File: config.mk
export PLATFORM = asap7
export DESIGN_NAME = radio_deser
export DESIGN_NICKNAME = d
export VERILOG_FILES = /design/src/rtl/radio_pkg.sv /design/src/rtl/radio_deser_framer.sv /design/src/rtl/radio_deser.sv
export SDC_FILE = /design/constraint.sdc
export NUM_CORES = 1
export LEC_CHECK = 0
export ABC_AREA = 1
export BUFFER_PORTS_ARGS = -buffer_cell BUFx2_ASAP7_75t_R
export CAP_MARGIN = 0
export CELL_PAD_IN_SITES_DETAIL_PLACEMENT = 2
export CELL_PAD_IN_SITES_GLOBAL_PLACEMENT = 2
export CORE_MARGIN = 1
export CORE_UTILIZATION = 42
export CORNER = TC
export DETAILED_ROUTE_END_ITERATION = 10
export PLACE_DENSITY = 0.85
export SLEW_MARGIN = 40
export SYNTH_ARGS = -nofsm -noshare
export SYNTH_HDL_FRONTEND = slang
export SYNTH_SLANG_ARGS = --single-unit
export TNS_END_PERCENT = 20
File: constraint.sdc
# times in ps, capacitances in fF
create_clock -name SYS_CLK -period 470 [get_ports SYS_CLK]
set_input_delay 94 -clock SYS_CLK [delete_from_list [all_inputs] [get_ports SYS_CLK]]
set_output_delay 94 -clock SYS_CLK [all_outputs]
set_load 10 [all_outputs]
File: src/rtl/radio_pkg.sv
// Shared definitions for the radio deserialiser: frame geometry, output field
// positions inside WORD, and the framer state encoding.
package radio_pkg;

    localparam int FRAME_W = 8;   // bits per frame
    localparam int IDX_W   = 3;   // bit index width, 0..7
    localparam int CNT_W   = 4;   // good/miss counters, thresholds 1..15
    localparam int FIELD_W = 2;   // width of each I/Q field

    localparam logic [IDX_W-1:0] IDX_LAST = 3'd7;

    // LSB position of each field inside WORD
    localparam int R0_I_LSB = 6;
    localparam int R0_Q_LSB = 4;
    localparam int R1_I_LSB = 2;
    localparam int R1_Q_LSB = 0;

    // Framer states
    localparam logic [1:0] ST_HUNT   = 2'd0;
    localparam logic [1:0] ST_VERIFY = 2'd1;
    localparam logic [1:0] ST_LOCKED = 2'd2;

    // Extract one 2-bit field from a frame word
    function automatic logic [FIELD_W-1:0] get_field(input logic [FRAME_W-1:0] w,
                                                     input int lsb);
        return w[lsb +: FIELD_W];
    endfunction

endpackage

File: src/rtl/radio_deser_framer.sv
// Frame synchroniser: HUNT/VERIFY/LOCKED state machine, bit index, good and
// miss counters. Produces the bit position of the current sample, a strobe for
// frames that must be output, the lock flag and the per-frame error pulse.
module radio_deser_framer
    import radio_pkg::*;
#(
    parameter int LOCK_COUNT = 2,
    parameter int LOSS_COUNT = 3
) (
    input  logic             SYS_CLK,
    input  logic             RST,
    input  logic             SYNC_IN,
    output logic [IDX_W-1:0] bit_idx,
    output logic             frame_done,
    output logic             locked,
    output logic             sync_err
);

    localparam logic [CNT_W-1:0] LOCK_N = CNT_W'(LOCK_COUNT);
    localparam logic [CNT_W-1:0] LOSS_N = CNT_W'(LOSS_COUNT);

    logic [1:0]       state_q, state_d;
    logic [IDX_W-1:0] idx_q;
    logic [CNT_W-1:0] good_q, good_d;
    logic [CNT_W-1:0] miss_q, miss_d;
    logic             frame_bad_q, frame_bad_d;
    logic             sync_err_q, err_first;
    logic             viol, bad_before;

    // Next-state decode: lock acquisition, realignment and loss-of-lock rules
    always_comb begin
        // NOTE: every variable gets a default first, so no path can infer a latch.
        state_d     = state_q;
        good_d      = good_q;
        miss_d      = miss_q;
        frame_bad_d = 1'b0;
        err_first   = 1'b0;
        frame_done  = 1'b0;
        viol        = 1'b0;
        bad_before  = 1'b0;
        // Outside LOCKED a SYNC pulse defines bit 0; in LOCKED the index free-runs
        bit_idx     = (state_q != ST_LOCKED && SYNC_IN) ? '0 : idx_q;

        case (state_q)
            ST_HUNT: begin
                if (SYNC_IN) begin
                    good_d  = CNT_W'(1);
                    miss_d  = '0;
                    state_d = (LOCK_N == CNT_W'(1)) ? ST_LOCKED : ST_VERIFY;
                end
            end
            ST_VERIFY: begin
                if (idx_q == '0) begin
                    if (SYNC_IN) begin
                        good_d = good_q + 1'b1;
                        if (good_d >= LOCK_N) begin
                            state_d = ST_LOCKED;
                            miss_d  = '0;
                        end
                    end else begin
                        state_d = ST_HUNT;
                    end
                end else if (SYNC_IN) begin
                    good_d = CNT_W'(1);   // realign: this bit is the new bit 0
                end
            end
            ST_LOCKED: begin
                viol        = (idx_q == '0) ? !SYNC_IN : SYNC_IN;
                bad_before  = (idx_q == '0) ? 1'b0 : frame_bad_q;
                frame_bad_d = bad_before | viol;
                // A frame is counted bad once, at its first offending cycle
                if (viol && !bad_before) begin
                    err_first = 1'b1;
                    miss_d    = miss_q + 1'b1;
                    if (miss_d >= LOSS_N) state_d = ST_HUNT;
                end
                // Complete frame still output unless this edge dropped lock
                if (idx_q == IDX_LAST && state_d == ST_LOCKED) begin
                    frame_done = 1'b1;
                    if (!frame_bad_d) miss_d = '0;
                end
            end
            default: state_d = ST_HUNT;
        endcase
    end

    // State, index and counter registers
    always_ff @(posedge SYS_CLK) begin
        // NOTE: non-blocking assignments so every register samples pre-edge values.
        if (RST) begin
            state_q     <= ST_HUNT;
            idx_q       <= '0;
            good_q      <= '0;
            miss_q      <= '0;
            frame_bad_q <= 1'b0;
            sync_err_q  <= 1'b0;
        end else begin
            state_q     <= state_d;
            idx_q       <= bit_idx + 1'b1;
            good_q      <= good_d;
            miss_q      <= miss_d;
            frame_bad_q <= frame_bad_d;
            sync_err_q  <= err_first;
        end
    end

    assign locked   = (state_q == ST_LOCKED);
    assign sync_err = sync_err_q;

endmodule

File: src/rtl/radio_deser.sv
// Serial radio deserialiser top: LSB-first 8-bit frames framed by SYNC_IN,
// output as WORD plus four 2-bit I/Q fields once the framer is locked.
// Optional statistics counters are enabled with `define RADIO_DESER_STATS_EN.
module radio_deser
    import radio_pkg::*;
#(
    parameter int LOCK_COUNT = 2,
    parameter int LOSS_COUNT = 3
) (
    input  logic               SYS_CLK,
    input  logic               RST,
    input  logic               DATA_IN,
    input  logic               SYNC_IN,
    output logic [FRAME_W-1:0] WORD,
    output logic [1:0]         R0_I,
    output logic [1:0]         R0_Q,
    output logic [1:0]         R1_I,
    output logic [1:0]         R1_Q,
    output logic               WORD_VALID,
    output logic               LOCKED,
    output logic               SYNC_ERR
`ifdef RADIO_DESER_STATS_EN
    ,
    output logic [31:0]        WORD_COUNT,
    output logic [15:0]        ERR_COUNT
`endif
);

    logic [IDX_W-1:0]   bit_idx;
    logic               frame_done;
    logic [FRAME_W-1:0] sh_q, frame_word, word_q;
    logic               word_valid_q;

    radio_deser_framer #(
        .LOCK_COUNT(LOCK_COUNT),
        .LOSS_COUNT(LOSS_COUNT)
    ) u_framer (
        .SYS_CLK   (SYS_CLK),
        .RST       (RST),
        .SYNC_IN   (SYNC_IN),
        .bit_idx   (bit_idx),
        .frame_done(frame_done),
        .locked    (LOCKED),
        .sync_err  (SYNC_ERR)
    );

    // Completed frame as it will look with the current bit written in
    always_comb begin
        frame_word          = sh_q;
        frame_word[bit_idx] = DATA_IN;
    end

    // Shift register and output word registers
    always_ff @(posedge SYS_CLK) begin
        // NOTE: the shift register is reset too, so a partial frame never survives reset.
        if (RST) begin
            sh_q         <= '0;
            word_q       <= '0;
            word_valid_q <= 1'b0;
        end else begin
            sh_q[bit_idx] <= DATA_IN;
            word_valid_q  <= frame_done;
            if (frame_done) word_q <= frame_word;
        end
    end

    assign WORD       = word_q;
    assign WORD_VALID = word_valid_q;
    assign R0_I       = get_field(word_q, R0_I_LSB);
    assign R0_Q       = get_field(word_q, R0_Q_LSB);
    assign R1_I       = get_field(word_q, R1_I_LSB);
    assign R1_Q       = get_field(word_q, R1_Q_LSB);

`ifdef RADIO_DESER_STATS_EN
    logic [31:0] word_cnt_q;
    logic [15:0] err_cnt_q;

    // Pulse counters: words wrap, errors saturate
    always_ff @(posedge SYS_CLK) begin
        if (RST) begin
            word_cnt_q <= '0;
            err_cnt_q  <= '0;
        end else begin
            if (word_valid_q) word_cnt_q <= word_cnt_q + 32'd1;
            if (SYNC_ERR && err_cnt_q != 16'hFFFF) err_cnt_q <= err_cnt_q + 16'd1;
        end
    end

    assign WORD_COUNT = word_cnt_q;
    assign ERR_COUNT  = err_cnt_q;
`endif

endmodule

## Yosys cells after proc, flatten, opt, wreduce, memory -nomap -nowiden

Cells that the tools add are included.

| word-level totals | value |
|---|---|
| output and inout port bits | 19 |
| logic and storage cells | 72 |
| flip-flop bits (word level) | 32 |
| input bits | 4 |

| operators by class | value |
|---|---|
| multiplexer cells | 29 |
| order comparisons | 4 |
| bitwise logic cells | 2 |
| reductions and logical operators | 14 |
| add/subtract/negate cells | 3 |
| eq/ne operators | 11 |

Operators with widths:

| cell | number |
|---|---|
| 4-bit two-way mux | 10 |
| 2-bit two-way mux | 7 |
| 4-bit one-hot mux with 3 select lines | 1 |
| 4-bit by 1-bit adder with 4-bit output, second input constant | 2 |
| 8-bit bitwise mux | 1 |
| 4-bit by 2-bit >= comparator with 1-bit output, second input constant | 2 |
| 4-bit one-hot mux with 2 select lines | 1 |
| 1-bit two-way mux | 6 |
| 2-bit inequality test, second input constant | 3 |
| 2-bit one-hot mux with 3 select lines | 1 |
| 5-bit AND reduction | 1 |
| 2-bit == test, second input constant | 2 |
| 1-bit logical AND | 4 |
| 3-bit by 4-bit less-than comparator with 1-bit output, second input constant | 1 |
| 2-bit by 1-bit inequality test with 1-bit output, second input constant | 2 |
| 3-bit by 1-bit adder with 3-bit output, second input constant | 1 |
| 1-bit demux with 3-bit select | 1 |
| 3-bit == test, second input constant | 1 |
| 3-bit by 1-bit >= comparator with 1-bit output, second input constant | 1 |
| 3-bit logical NOT | 1 |
| 3-bit two-way mux | 1 |
| 3-bit by 2-bit inequality test with 1-bit output, second input constant | 1 |
| 3-bit inequality test, second input constant | 1 |
| 3-bit AND reduction | 1 |
| other kinds (9) | 10 |

## Depth between registers and ports, before layout

Gate-level depths: netlist of run 1.

| depth | value |
|---|---|
| depth after elaboration | 10 |
| gate-level depth with buffers | 9 |

## Cells and area by module

From an unflattened synthesis of run 1, not the netlist that was laid out.

| unflattened totals | value |
|---|---|
| cell total of the unflattened synthesis | 239 |
| area total of the unflattened synthesis | 28.825 sq um |

By module, submodules not included:

| module | cells an instance | instances | seq. area each (sq um) | area an instance (sq um) |
|---|---|---|---|---|
| radio_deser_framer | 139 | 1 | 4.374 | 16.155 |
| radio_deser | 100 | 1 | 4.957 | 12.670 |

## Worst setup path before layout of run 1

Ideal clock, no wire load.

| path | value |
|---|---|
| path type | flip-flop to flip-flop |
| from | register u_framer.state_q[1] |
| to | register u_framer.state_q[1] |
| setup slack | 183.4 ps |
| buffers on the path | 0 |
| library setup time | 19.4 ps |
| stages on the path, launching flop included | 7 |
| period minus slack after synthesis | 286.6 ps |
| arrival | 267.1 ps |
| cells stage by stage | DFFHQNx1 INVx2 NAND2x1 INVx2 OAI21x1 AO21x2 NOR2x2 |

| on the way | value |
|---|---|
| elaborated cells on any way between the ends | 11 |

RTL lines:

| element | line | RTL |
|---|---|---|
| start: declaration | radio_deser_framer.sv:22 | `logic [1:0] state_q, state_d;` |
| start signal: assignment | radio_deser_framer.sv:98 | `state_q <= state_d;` |
| 2-bit == test | - |  |
| via LOCKED | radio_deser.sv:20 | `output logic LOCKED,` |
| 2-bit one-hot mux with 3 select lines | radio_deser_framer.sv:44 | `case (state_q)` |

The timed path passes the listed nets, and every way through them passes these cells. The select of a mux whose other input is x is not followed.
A chain may end at the register's enable or synchronous reset.

## Final worst setup path of run 1

| path | value |
|---|---|
| from | register u_framer.state_q[1] |
| to | output LOCKED |

| on the way | value |
|---|---|
| word-level cells in the longest chain between the ends | 1 |

Ends and longest elaborated chain:

| element | line | RTL |
|---|---|---|
| 2-bit == test | radio_deser_framer.sv:107 | `assign locked = (state_q == ST_LOCKED);` |
| end: declaration | radio_deser.sv:20 |  |

No other way between the ends.

==> results of run 1 <==
## power groups by stage
stage	logic [mW]	registers [mW]	clock network [mW]
floorplan	0.0250	0.0871	0
global placement	0.0245	0.0881	0
detailed placement	0.0248	0.0882	0
CTS	0.0249	0.0846	0.0529
global route	0.0260	0.0847	0.0552
finish	0.0247	0.0846	0.0516
## cells by family (layout without fill, tap and decap cells)
group / Yosys count / in the layout
buf+inv: 54 / 69
xor+xnor: 7 / 7
flops: 32 / 32
simple gates: 96 / 96
compound gates: 55 / 55
## synthesized netlist by cell type
library cell  count
NAND3x1          10
AND3x1            5
INVx1            33
AO21x2            1
AOI21x1          27
OR4x1             1
OA21x2            3
BUFx6f            1
NAND2x1          30
OR3x1             6
AND2x2           13
NAND2x2           2
BUFx3             2
XOR2x2            7
OAI21x1          14
DFFHQNx1         32
NOR2x1           17
NOR3x1            4
NAND3x2           1
BUFx2            10
INVx6             1
OA211x2           1
INVx2             3
NOR2x2            5
AND3x2            1
AO21x1            9
OR4x2             1
BUFx4f            1
BUFx12f           3
## area by class of cell
class	instances	area, um^2
fill	462	37.8
multi-input combinational	158	17.3
sequential	32	9.33
tap	62	1.81
timing repair buffer	24	1.78
inverter	37	1.74
clock buffer	7	0.642
clock inverter	1	0.0729
## critical path, stage by stage (launching register included)
cell and delay, ps:
DFFHQNx1 77, INVx2 24, NAND2x1 43, INVx2 32, BUFx2 45
## sequential cells by signal (all words and copies together), names as in the netlist
name	count
u_framer.idx_q	3
u_framer.state_q	2
u_framer.frame_bad_q	1
u_framer.good_q	4
WORD	8
u_framer.miss_q	4
WORD_VALID	1
sh_q	8
u_framer.sync_err	1
## worst paths after layout
| check | startpoint | endpoint | slack, ps | cells after the start |
|---|---|---|---|---|
| min | WORD[1] | WORD[1] | 65 | 3 |
| max | u_framer.state_q[1] | LOCKED | 99 | 4 |
| max reg2reg | u_framer.idx_q[2] | WORD_VALID | 129 | 6 |
| min reg2reg | WORD[1] | WORD[1] | 65 | 3 |
## cells in the final DEF (no fill, tap or decap), types with 4 or more instances in the layout
cell type	instances
INVx1	33
DFFHQNx1	32
NAND2x1	30
BUFx2	28
AOI21x1	27
NOR2x1	17
OAI21x1	14
AND2x2	13
NAND3x1	10
AO21x1	9
XOR2x2	7
OR3x1	6
AND3x1	5
NOR2x2	5
NOR3x1	4
## stage by stage
step	setup slack [ps]	util [%]
6_report	99.2	46.3
5_1_grt	87.8	46.3
4_1_cts	96.5	46.3
3_5_place_dp	101	45.3
3_3_place_gp	106	45.3
2_1_floorplan	183	-
## layer usage
metal	GRT usage, %	up-vias	part of all wire (%)
M1	-	791	-
M2	13.3	1045	41
M3	14.3	38	53
M4	1.62	20	3.2
M5	1.99	0	2.8
M6	0	0	0
M7	0	-	0
==> metrics.md, run 1 <==
| Metric | Value |
|---|---|
| Post-DP Area | `32.0 um^2` |
| Final Cell Area | `32.7 um^2` |
| TritonCTS buffer count | `5` |
| PortBufs | `22` |
| Antenna diode count | `0` |
| Yosys top cell area share | `30.8%` |
| Tot Pwr | `0.161 mW` |
| Combinational family with the most area after synthesis | `simple AND/OR/NAND/NOR gates` |
| Leakage | `28.7 nW` |
| Setup_tns | `0 ps` |
| Fmax | `2700 MHz` |
| Synth-to-Final Area Change | `7.74%` |
| Post-synthesis adder-cell area fraction | `0%` |
| Largest fanout on the critical path | `6` |
| Final setup viols | `0` |
| Final hold vios | `0` |
| Slew headroom | `58.0%` |
| Clock Sinks | `32` |
| Sw Ratio | `30.3%` |
| Starting Density | `43.0%` |
| Crit Path Category | `register to output port` |
| Number of max-cap violations | `0` |
| Via Count | `1894` |
| Crit path time final | `371 ps` |
| CTS clk-pin slew, worst paths | `33 ps` |
| Net count after synthesis | `248` |
| Total Routing Usage GR | `6.48%` |
| Final Max Slew Viols | `0` |
| DR iter-0 viols | `28` |
| Xor/xnor share of the synthesized area | `3.70%` |
| Vias in the first global route | `2004` |
| Core region area | `70.5 um^2` |
| Io pins | `23` |
| DR WL/cell | `1.68 um` |
| Max clock buf depth | `2` |
| Largest net degree at the start of global routing | `18` |
| Compound-Gate Fraction of Synth Area | `20.1%` |
| Row count | `31` |
| Nets | `262` |
| CP startpoint kind | `register` |
| Fin crit share | `78.9%` |
| Die area | `110 um^2` |
| First-pass GRT wire length | `908 um` |
| DP Cell Count | `313` |
| Clock Latency Late Sink | `52 ps` |
| M3 wire length | `287 um` |
| Die Width | `10.5 um` |
| Hold WS | `65.5 ps` |
| Clock tree root driver cell | `BUFx2` |
| Post-CTS setup buffers | `0` |
| Status | `finished, final reports clean` |
| GR Overflow Total | `0` |
| Avg Cell Area, Syn | `0.124 um^2` |
| Routed wire length | `539 um` |
| PD cells | `4920 nW/um^2` |
| Synth Warn # | `1` |
| CP arrival | `277 ps` |
| Vias/cell | `5.90` |
| Hold_buf cts | `0` |
| H-Tree Depth | `2` |
| WP data required | `376 ps` |
| Crit path capture type | `output port` |
| Combinational share of power | `15.3%` |
| Tightest Pin Transition | `134 ps` |
| Clock power frac | `32.1%` |
| RSZ-0062 raised after global routing | `false` |
| Seq/Total Area, Yosys | `30.8%` |
| Internal power | `0.112 mW` |
| DRC violations left | `0` |
| Cell Area, Synth | `30.3 um^2` |
| Synth Instances | `244` |
| Worst Hold Class | `register to register` |
| # resized after CTS | `0` |
| Distinct cells, synth | `29` |
| Sequential power share | `52.6%` |
| Share of layout cells above drive strength 1 | `27.4%` |
| M2 Wirelength | `219 um` |
| WL M4 | `17 um` |
| Cell taking the most area after synthesis | `DFFHQNx1` |
| Worst Skew | `4.37 ps` |
| Maximum vdd ir drop | `0.00126 V` |
| Final Instance Count excl. Fillers | `321` |
| Simple-gate area share of the yosys netlist | `33.3%` |
| Sw power | `0.0488 mW` |
| Synth area leaders | `DFFHQNx1 (31%), AOI21x1 (10%), NAND2x1 (8.7%)` |
| CTS tree | `built` |
| DIE HEIGHT | `10.5 um` |
| Yosys reg bits | `32` |
| ANT nets after route | `0` |
| DPL Wire Length | `420 um` |
| DRT Pass-1 Iters | `2` |
| Placer Congestion | `0.521` |
(Power assumes the default switching activity.)
==> inputs of run 2 (changes only) <==
CORE_UTILIZATION = 35   (was 42)
PLACE_DENSITY = 0.76   (was 0.85)
clock period = 332 ps   (was 470 ps; I/O delays follow)
==> run 2 against run 1 <==
Combinational power rose by 50%. Clock-buffer cell count did not move. Non-clock buffer count rose by 7. Power rose by 41%. Wire length rose by 0.93%. Hold slack got worse by 7.5 ps. Clock power rose by 34%. Worst setup slack got worse by 77 ps. Register-to-register slack got worse by 82 ps. Clock skew rose by 1.2 ps. Largest cell class unchanged. Highest routed layer unchanged.
==> metrics.md, run 2 (synthesis gave the netlist of run 1 again) <==
| Metric | Value |
|---|---|
| Status | `finished, final reports clean` |
| Sw Ratio | `31.1% (+0.74 points)` |
| Multi-input combinational cell area | `17.3 um^2 (unchanged)` |
| Synth-to-Final Area Change | `10.2%` |
| Maximum vdd ir drop | `0.00162 V (+28%)` |
| Most frequent CP cell | `INVx2` |
| Crit Path Category | `register to output port` |
| DRC violations left | `0 (unchanged)` |
| Cell family with most CP delay | `buffers and inverters` |
| Core region area | `84.8 um^2 (+20%)` |
| DR WL/cell | `1.63 um (-3.0%)` |
| M3 wire length | `285 um (-0.70%)` |
| ANT nets after route | `0 (unchanged)` |
| Worst Hold Class | `primary input to register` |
| # resized after CTS | `0 (unchanged)` |
| Antenna diode count | `0 (unchanged)` |
| CTS tree | `built` |
| Worst Skew | `5.54 ps (+1.17 ps)` |
| Clock tree root driver cell | `BUFx2` |
| Most frequent cells in the layout | `INVx1 (33), DFFHQNx1 (32), NAND2x1 (30)` |
| DR iter-0 viols | `23 (-18%)` |
| Vias in the first global route | `2010 (+0.30%)` |
| Final hold vios | `0 (unchanged)` |
| CP max-delay cell | `DFFHQNx1` |
| CTS clk-pin slew, worst paths | `34 ps (about the same)` |
| TritonCTS buffer count | `5 (unchanged)` |
| H-Tree Depth | `2 (unchanged)` |
| CP bufs+invs | `3 (unchanged)` |
| WL M4 | `25 um (+47%)` |
| Max incr delay on CP | `77 ps (about the same)` |
| Max clock buf depth | `2 (unchanged)` |
| GR Overflow Total | `0 (unchanged)` |
| Post-CTS setup buffers | `0 (unchanged)` |
| CP startpoint kind | `register` |
| Combinational share of power | `16.4% (+1.1 points)` |
| Final Max Slew Viols | `0 (unchanged)` |
| DIE HEIGHT | `11.3 um (+7.7%)` |
| M2 Wirelength | `219 um (unchanged)` |
| WP data required | `266 ps (-110 ps)` |
| RSZ-0062 raised after global routing | `false` |
| Clock Sinks | `32 (unchanged)` |
| Tot Pwr | `0.226 mW (+41%)` |
| Clock Latency Late Sink | `52 ps (about the same)` |
| PD cells | `6760 nW/um^2 (+37%)` |
| Cell Chain, Critical Path | `INVx2, NAND2x1, INVx2, BUFx2` |
| Sw power | `0.0702 mW (+44%)` |
| Routed wire length | `544 um (+0.93%)` |
| Clock power frac | `30.7% (-1.4 points)` |
| Register Area | `9.33 um^2 (unchanged)` |
| DPL Wire Length | `423 um (+0.69%)` |
| Fillers | `549 (+19%)` |
| Setup_tns | `0 ps (unchanged)` |
| Slew headroom | `65.0% (+7.0 points)` |
| Hold_buf cts | `0 (unchanged)` |
| Fin crit share | `93.2%` |
| Largest net degree at the start of global routing | `17 (-1)` |
| Leakage | `29.6 nW (+3.1%)` |
| Fmax | `3230 MHz` |
| PortBufs | `22 (unchanged)` |
| Crit path time final | `309 ps` |
| Total Routing Usage GR | `5.83% (-0.65 points)` |
| First-pass GRT wire length | `935 um (+3.0%)` |
| CP arrival | `243 ps (-34 ps)` |
| DRT Pass-1 Iters | `2 (unchanged)` |
| Io pins | `23 (unchanged)` |
| Die area | `128 um^2 (+16%)` |
| Starting Density | `35.8% (-7.2 points)` |
| Number of max-cap violations | `0 (unchanged)` |
| Sequential power share | `52.9% (+0.3 points)` |
| Crit path capture type | `output port` |
| Final setup viols | `0 (unchanged)` |
| Placer Congestion | `0.544 (+4.4%)` |
| Most common cell after layout, fill and taps aside | `INVx1` |
| Via Count | `1905 (+0.58%)` |
| Die Width | `11.3 um (+7.7%)` |
| Internal power | `0.156 mW (+39%)` |
| Vias/cell | `5.70 (-3.3%)` |
| Largest fanout on the critical path | `6 (unchanged)` |
| Tightest Pin Transition | `112 ps (-22.3 ps)` |
| Nets | `269 (+2.7%)` |
| Share of layout cells above drive strength 1 | `29.3% (+1.9 points)` |
| Row count | `34 (+9.7%)` |
-- run 2: worst min-delay path, delay by kind of cell --
family | cells | cell delay [ps]
buffers and inverters | 2 | 48
AO/OA/AOI/OAI | 1 | 14
-- run 2: final cells by class --
class	count	share of cell area, %
Timing Repair Buffer	31	7.16
Clock inverter	1	0.218
Sequential cell	32	27.9
Inverter	37	5.19
Multi-Input combinational cell	158	51.8
Tap cell	68	5.93
Clock buffer	7	1.79
-- run 2: power by group through the flow --
stage	Sequential, mW	Clock (mW)	Combinational, mW
3_5_place_dp	0.125	0	0.0375
2_1_floorplan	0.123	0	0.0354
6_report	0.120	0.0693	0.0371
4_1_cts	0.120	0.0708	0.0377
5_1_grt	0.120	0.0736	0.0396
3_3_place_gp	0.125	0	0.0373
-- run 2: path summary, 6_finish.rpt --
| path | startpoint | end | slack [ps] | cells past startpoint |
|---|---|---|---|---|
| setup reg to reg | u_framer.idx_q[0] | WORD_VALID | 47 | 7 |
| hold / removal | RST | u_framer.miss_q[1] | 58 | 3 |
| hold reg to reg | WORD[1] | WORD[1] | 65 | 3 |
| setup / recovery | u_framer.state_q[1] | LOCKED | 23 | 4 |
-- run 2: per-layer routing --
layer  GRT usage [%]  part of all wire [%]  vias up
M7                 0                     0        -
M6                 0                     0        0
M5              1.63                   2.6        0
M4              1.90                   4.6       17
M3              12.4                    52       41
M2              12.3                    40     1042
M1                 -                     -      805
-- run 2: metrics by stage --
stage | instances | utilization [%] | hold slack, ps | instance area [um^2] | setup WS [ps]
6_report | 334 | 39.4 | 57.9 | 33.4 | 22.7
5_1_grt | 334 | 39.4 | 57.2 | 33.4 | 8.80
4_1_cts | 334 | 39.4 | 57.1 | 33.4 | 18.5
3_5_place_dp | 326 | 38.6 | 66.4 | 32.7 | 48.7
3_3_place_gp | 326 | 38.6 | 65.6 | 32.7 | 47.8
2_1_floorplan | 244 | - | 71.7 | 30.3 | 45.4
==> inputs of run 3 (changes only) <==
CORE_UTILIZATION = 42   (was 35)
PLACE_DENSITY = 0.85   (was 0.76)
clock period = 382 ps   (was 332 ps; I/O delays follow)
==> run 3 against run 2 <==
First-iteration DRC count rose by 91%. Clock power down 12%. Clock-buffer cell count unchanged. Power shrank 13%. Worst setup slack improved by 2.7 ps. Wire length fell by 1.7%. Non-clock buffer count shrank 5. Register-to-register slack gained 3 ps. Core utilization rose by 7.1 points. Critical path depth unchanged. Combinational power down 17%. Global-route usage rose by 0.55 points. Largest power group unchanged.
==> metrics.md, run 3 (synthesis gave the netlist of run 1 again) <==
| Metric | Value |
|---|---|
| DIE HEIGHT | `10.5 um (-7.2%)` |
| Crit path time final | `357 ps` |
| TritonCTS buffer count | `5 (unchanged)` |
| RSZ-0062 raised after global routing | `false` |
| Nets | `264 (-1.9%)` |
| Largest net degree at the start of global routing | `17 (unchanged)` |
| Io pins | `23 (unchanged)` |
| Internal power | `0.137 mW (-12%)` |
| Cell Chain, Critical Path | `INVx2, NAND2x1, INVx2, BUFx2` |
| Post-CTS setup buffers | `0 (unchanged)` |
| Row count | `31 (-8.8%)` |
| M2 Wirelength | `220 um (+0.46%)` |
| Hold_buf cts | `0 (unchanged)` |
| Synth-to-Final Area Change | `8.08%` |
| Total Routing Usage GR | `6.38% (+0.55 points)` |
| Worst Skew | `4.83 ps (-0.712 ps)` |
| CP arrival | `280 ps (+37 ps)` |
| ANT nets after route | `0 (unchanged)` |
| Most frequent cells in the layout | `INVx1 (33), DFFHQNx1 (32), NAND2x1 (30)` |
| Die Width | `10.5 um (-7.2%)` |
| Max incr delay on CP | `77 ps (about the same)` |
| Sw power | `0.0584 mW (-17%)` |
| Crit path launch | `u_framer.state_q[1]` |
| CP max-delay cell | `DFFHQNx1` |
| Min-delay src | `WORD[1]` |
| Status | `finished, final reports clean` |
| DR WL/cell | `1.66 um (+2.0%)` |
| Starting Density | `43.0% (+7.2 points)` |
| Final Max Slew Viols | `0 (unchanged)` |
| Placer Congestion | `0.508 (-6.5%)` |
| Clock Sinks | `32 (unchanged)` |
| PortBufs | `22 (unchanged)` |
| CP startpoint kind | `register` |
| Via Count | `1923 (+0.94%)` |
| H-Tree Depth | `2 (unchanged)` |
| Final hold vios | `0 (unchanged)` |
| DRC violations left | `0 (unchanged)` |
| Maximum vdd ir drop | `0.00172 V (+6.3%)` |
| Max clock buf depth | `2 (unchanged)` |
| Setup_tns | `0 ps (unchanged)` |
| Core region area | `70.5 um^2 (-17%)` |
| Clock power frac | `31.1% (+0.4 points)` |
| First-pass GRT wire length | `886 um (-5.2%)` |
| Post-DP Area | `32.1 um^2 (-1.9%)` |
| R2r setup slk | `50 ps (+3 ps)` |
| Antenna diode count | `0 (unchanged)` |
| Worst hold stages | `3 (unchanged)` |
| Final Instance Count excl. Fillers | `322 (-3.6%)` |
| Sw Ratio | `29.9% (-1.2 points)` |
| Fin crit share | `93.3%` |
| Fmax | `2800 MHz` |
| Tightest Pin Transition | `120 ps (+8.38 ps)` |
| Worst Hold Class | `register to register` |
| DRT Pass-1 Iters | `2 (unchanged)` |
| Slew headroom | `62.4% (-2.6 points)` |
| Worst R2R Path Depth | `6 (-1)` |
| Combinational share of power | `15.8% (-0.6 points)` |
| R2r endpoint | `WORD_VALID` |
| Largest fanout on the critical path | `6 (unchanged)` |
| GR Overflow Total | `0 (unchanged)` |
| Worst R2R Start | `u_framer.idx_q[0]` |
| WP data required | `306 ps (+40 ps)` |
| Vias/cell | `5.97 (+4.7%)` |
| Fillers | `479 (-13%)` |
| Final setup viols | `0 (unchanged)` |
| CTS clk-pin slew, worst paths | `31 ps (-3 ps)` |
| Die area | `110 um^2 (-14%)` |
| Number of max-cap violations | `0 (unchanged)` |
| Vias in the first global route | `1897 (-5.6%)` |
| Most common cell after layout, fill and taps aside | `INVx1` |
| Crit path capture type | `output port` |
| Clock Latency Late Sink | `53 ps (about the same)` |
| Crit Path Category | `register to output port` |
| Clock tree root driver cell | `BUFx2` |
| Leakage | `28.9 nW (-2.3%)` |
| Final Cell Area | `32.8 um^2 (-1.9%)` |
| DP Cell Count | `315 (-3.4%)` |
| WL M4 | `21 um (-16%)` |
| Routed wire length | `535 um (-1.7%)` |
| PD cells | `5970 nW/um^2 (-12%)` |
| Sequential power share | `53.1% (+0.2 points)` |
| Share of layout cells above drive strength 1 | `27.7% (-1.6 points)` |
| DPL Wire Length | `412 um (-2.7%)` |
| Hold endpoint | `WORD[1]` |
| Most frequent CP cell | `INVx2` |
| CTS tree | `built` |
| DR iter-0 viols | `44 (+91%)` |
| # resized after CTS | `0 (unchanged)` |
| Hold WS | `65.3 ps (+7.35 ps)` |
| M3 wire length | `274 um (-3.9%)` |
[run 3: cell types whose count changed in the layout (fill, tap and decap cells not counted), sizes merged]
cell,delta
BUF,-5
INV,-1
[run 3: worst max path at each step]
stage,endpoint,slack (ps)
after detailed placement,WORD_VALID,27
final,LOCKED,25
after floorplan,u_framer.state_q[1],95
after CTS,LOCKED,23
after global placement,WORD_VALID,32
after global routing,LOCKED,13
[run 3: per-stage QoR]
step | utilization (%) | setup slack [ps] | power [mW]
after global routing | 46.5 | 13.0 | 0.201
after floorplan | - | 95.4 | 0.138
after detailed placement | 45.6 | 26.6 | 0.139
after CTS | 46.5 | 22.6 | 0.196
after global placement | 45.6 | 32.5 | 0.139
final | 46.5 | 25.4 | 0.196
[run 3: power by group through the flow]
stage | combinational [mW] | clock, mW | sequential (mW)
global placement | 0.0308 | 0 | 0.108
floorplan | 0.0308 | 0 | 0.107
finish | 0.0309 | 0.0608 | 0.104
detailed placement | 0.0310 | 0 | 0.108
CTS | 0.0312 | 0.0614 | 0.104
global route | 0.0326 | 0.0643 | 0.104
[run 3: worst max-delay path, delay by kind of cell, from the launching register on]
kind / cells / cell delay (ps)
DFF: 1 / 77
buffers and inverters: 3 / 103
and+or+nand+nor: 1 / 43
[run 3: routing by layer]
layer	GRT usage (%)	vias to the layer above	share of wire, %
M1	-	794	-
M2	13.2	1059	41
M3	13.4	48	51
M4	1.98	20	3.9
M5	2.29	2	3.4
M6	0	0	0
M7	0	-	0
[run 3: final cells by class]
type	count	area, um^2	area share, %
Clock buffer	7	0.642	1.96
Inverter	37	1.74	5.29
Tap cell	62	1.81	5.52
Timing Repair Buffer	26	1.95	5.96
Sequential cell	32	9.33	28.5
Multi-Input combinational cell	158	17.3	52.8
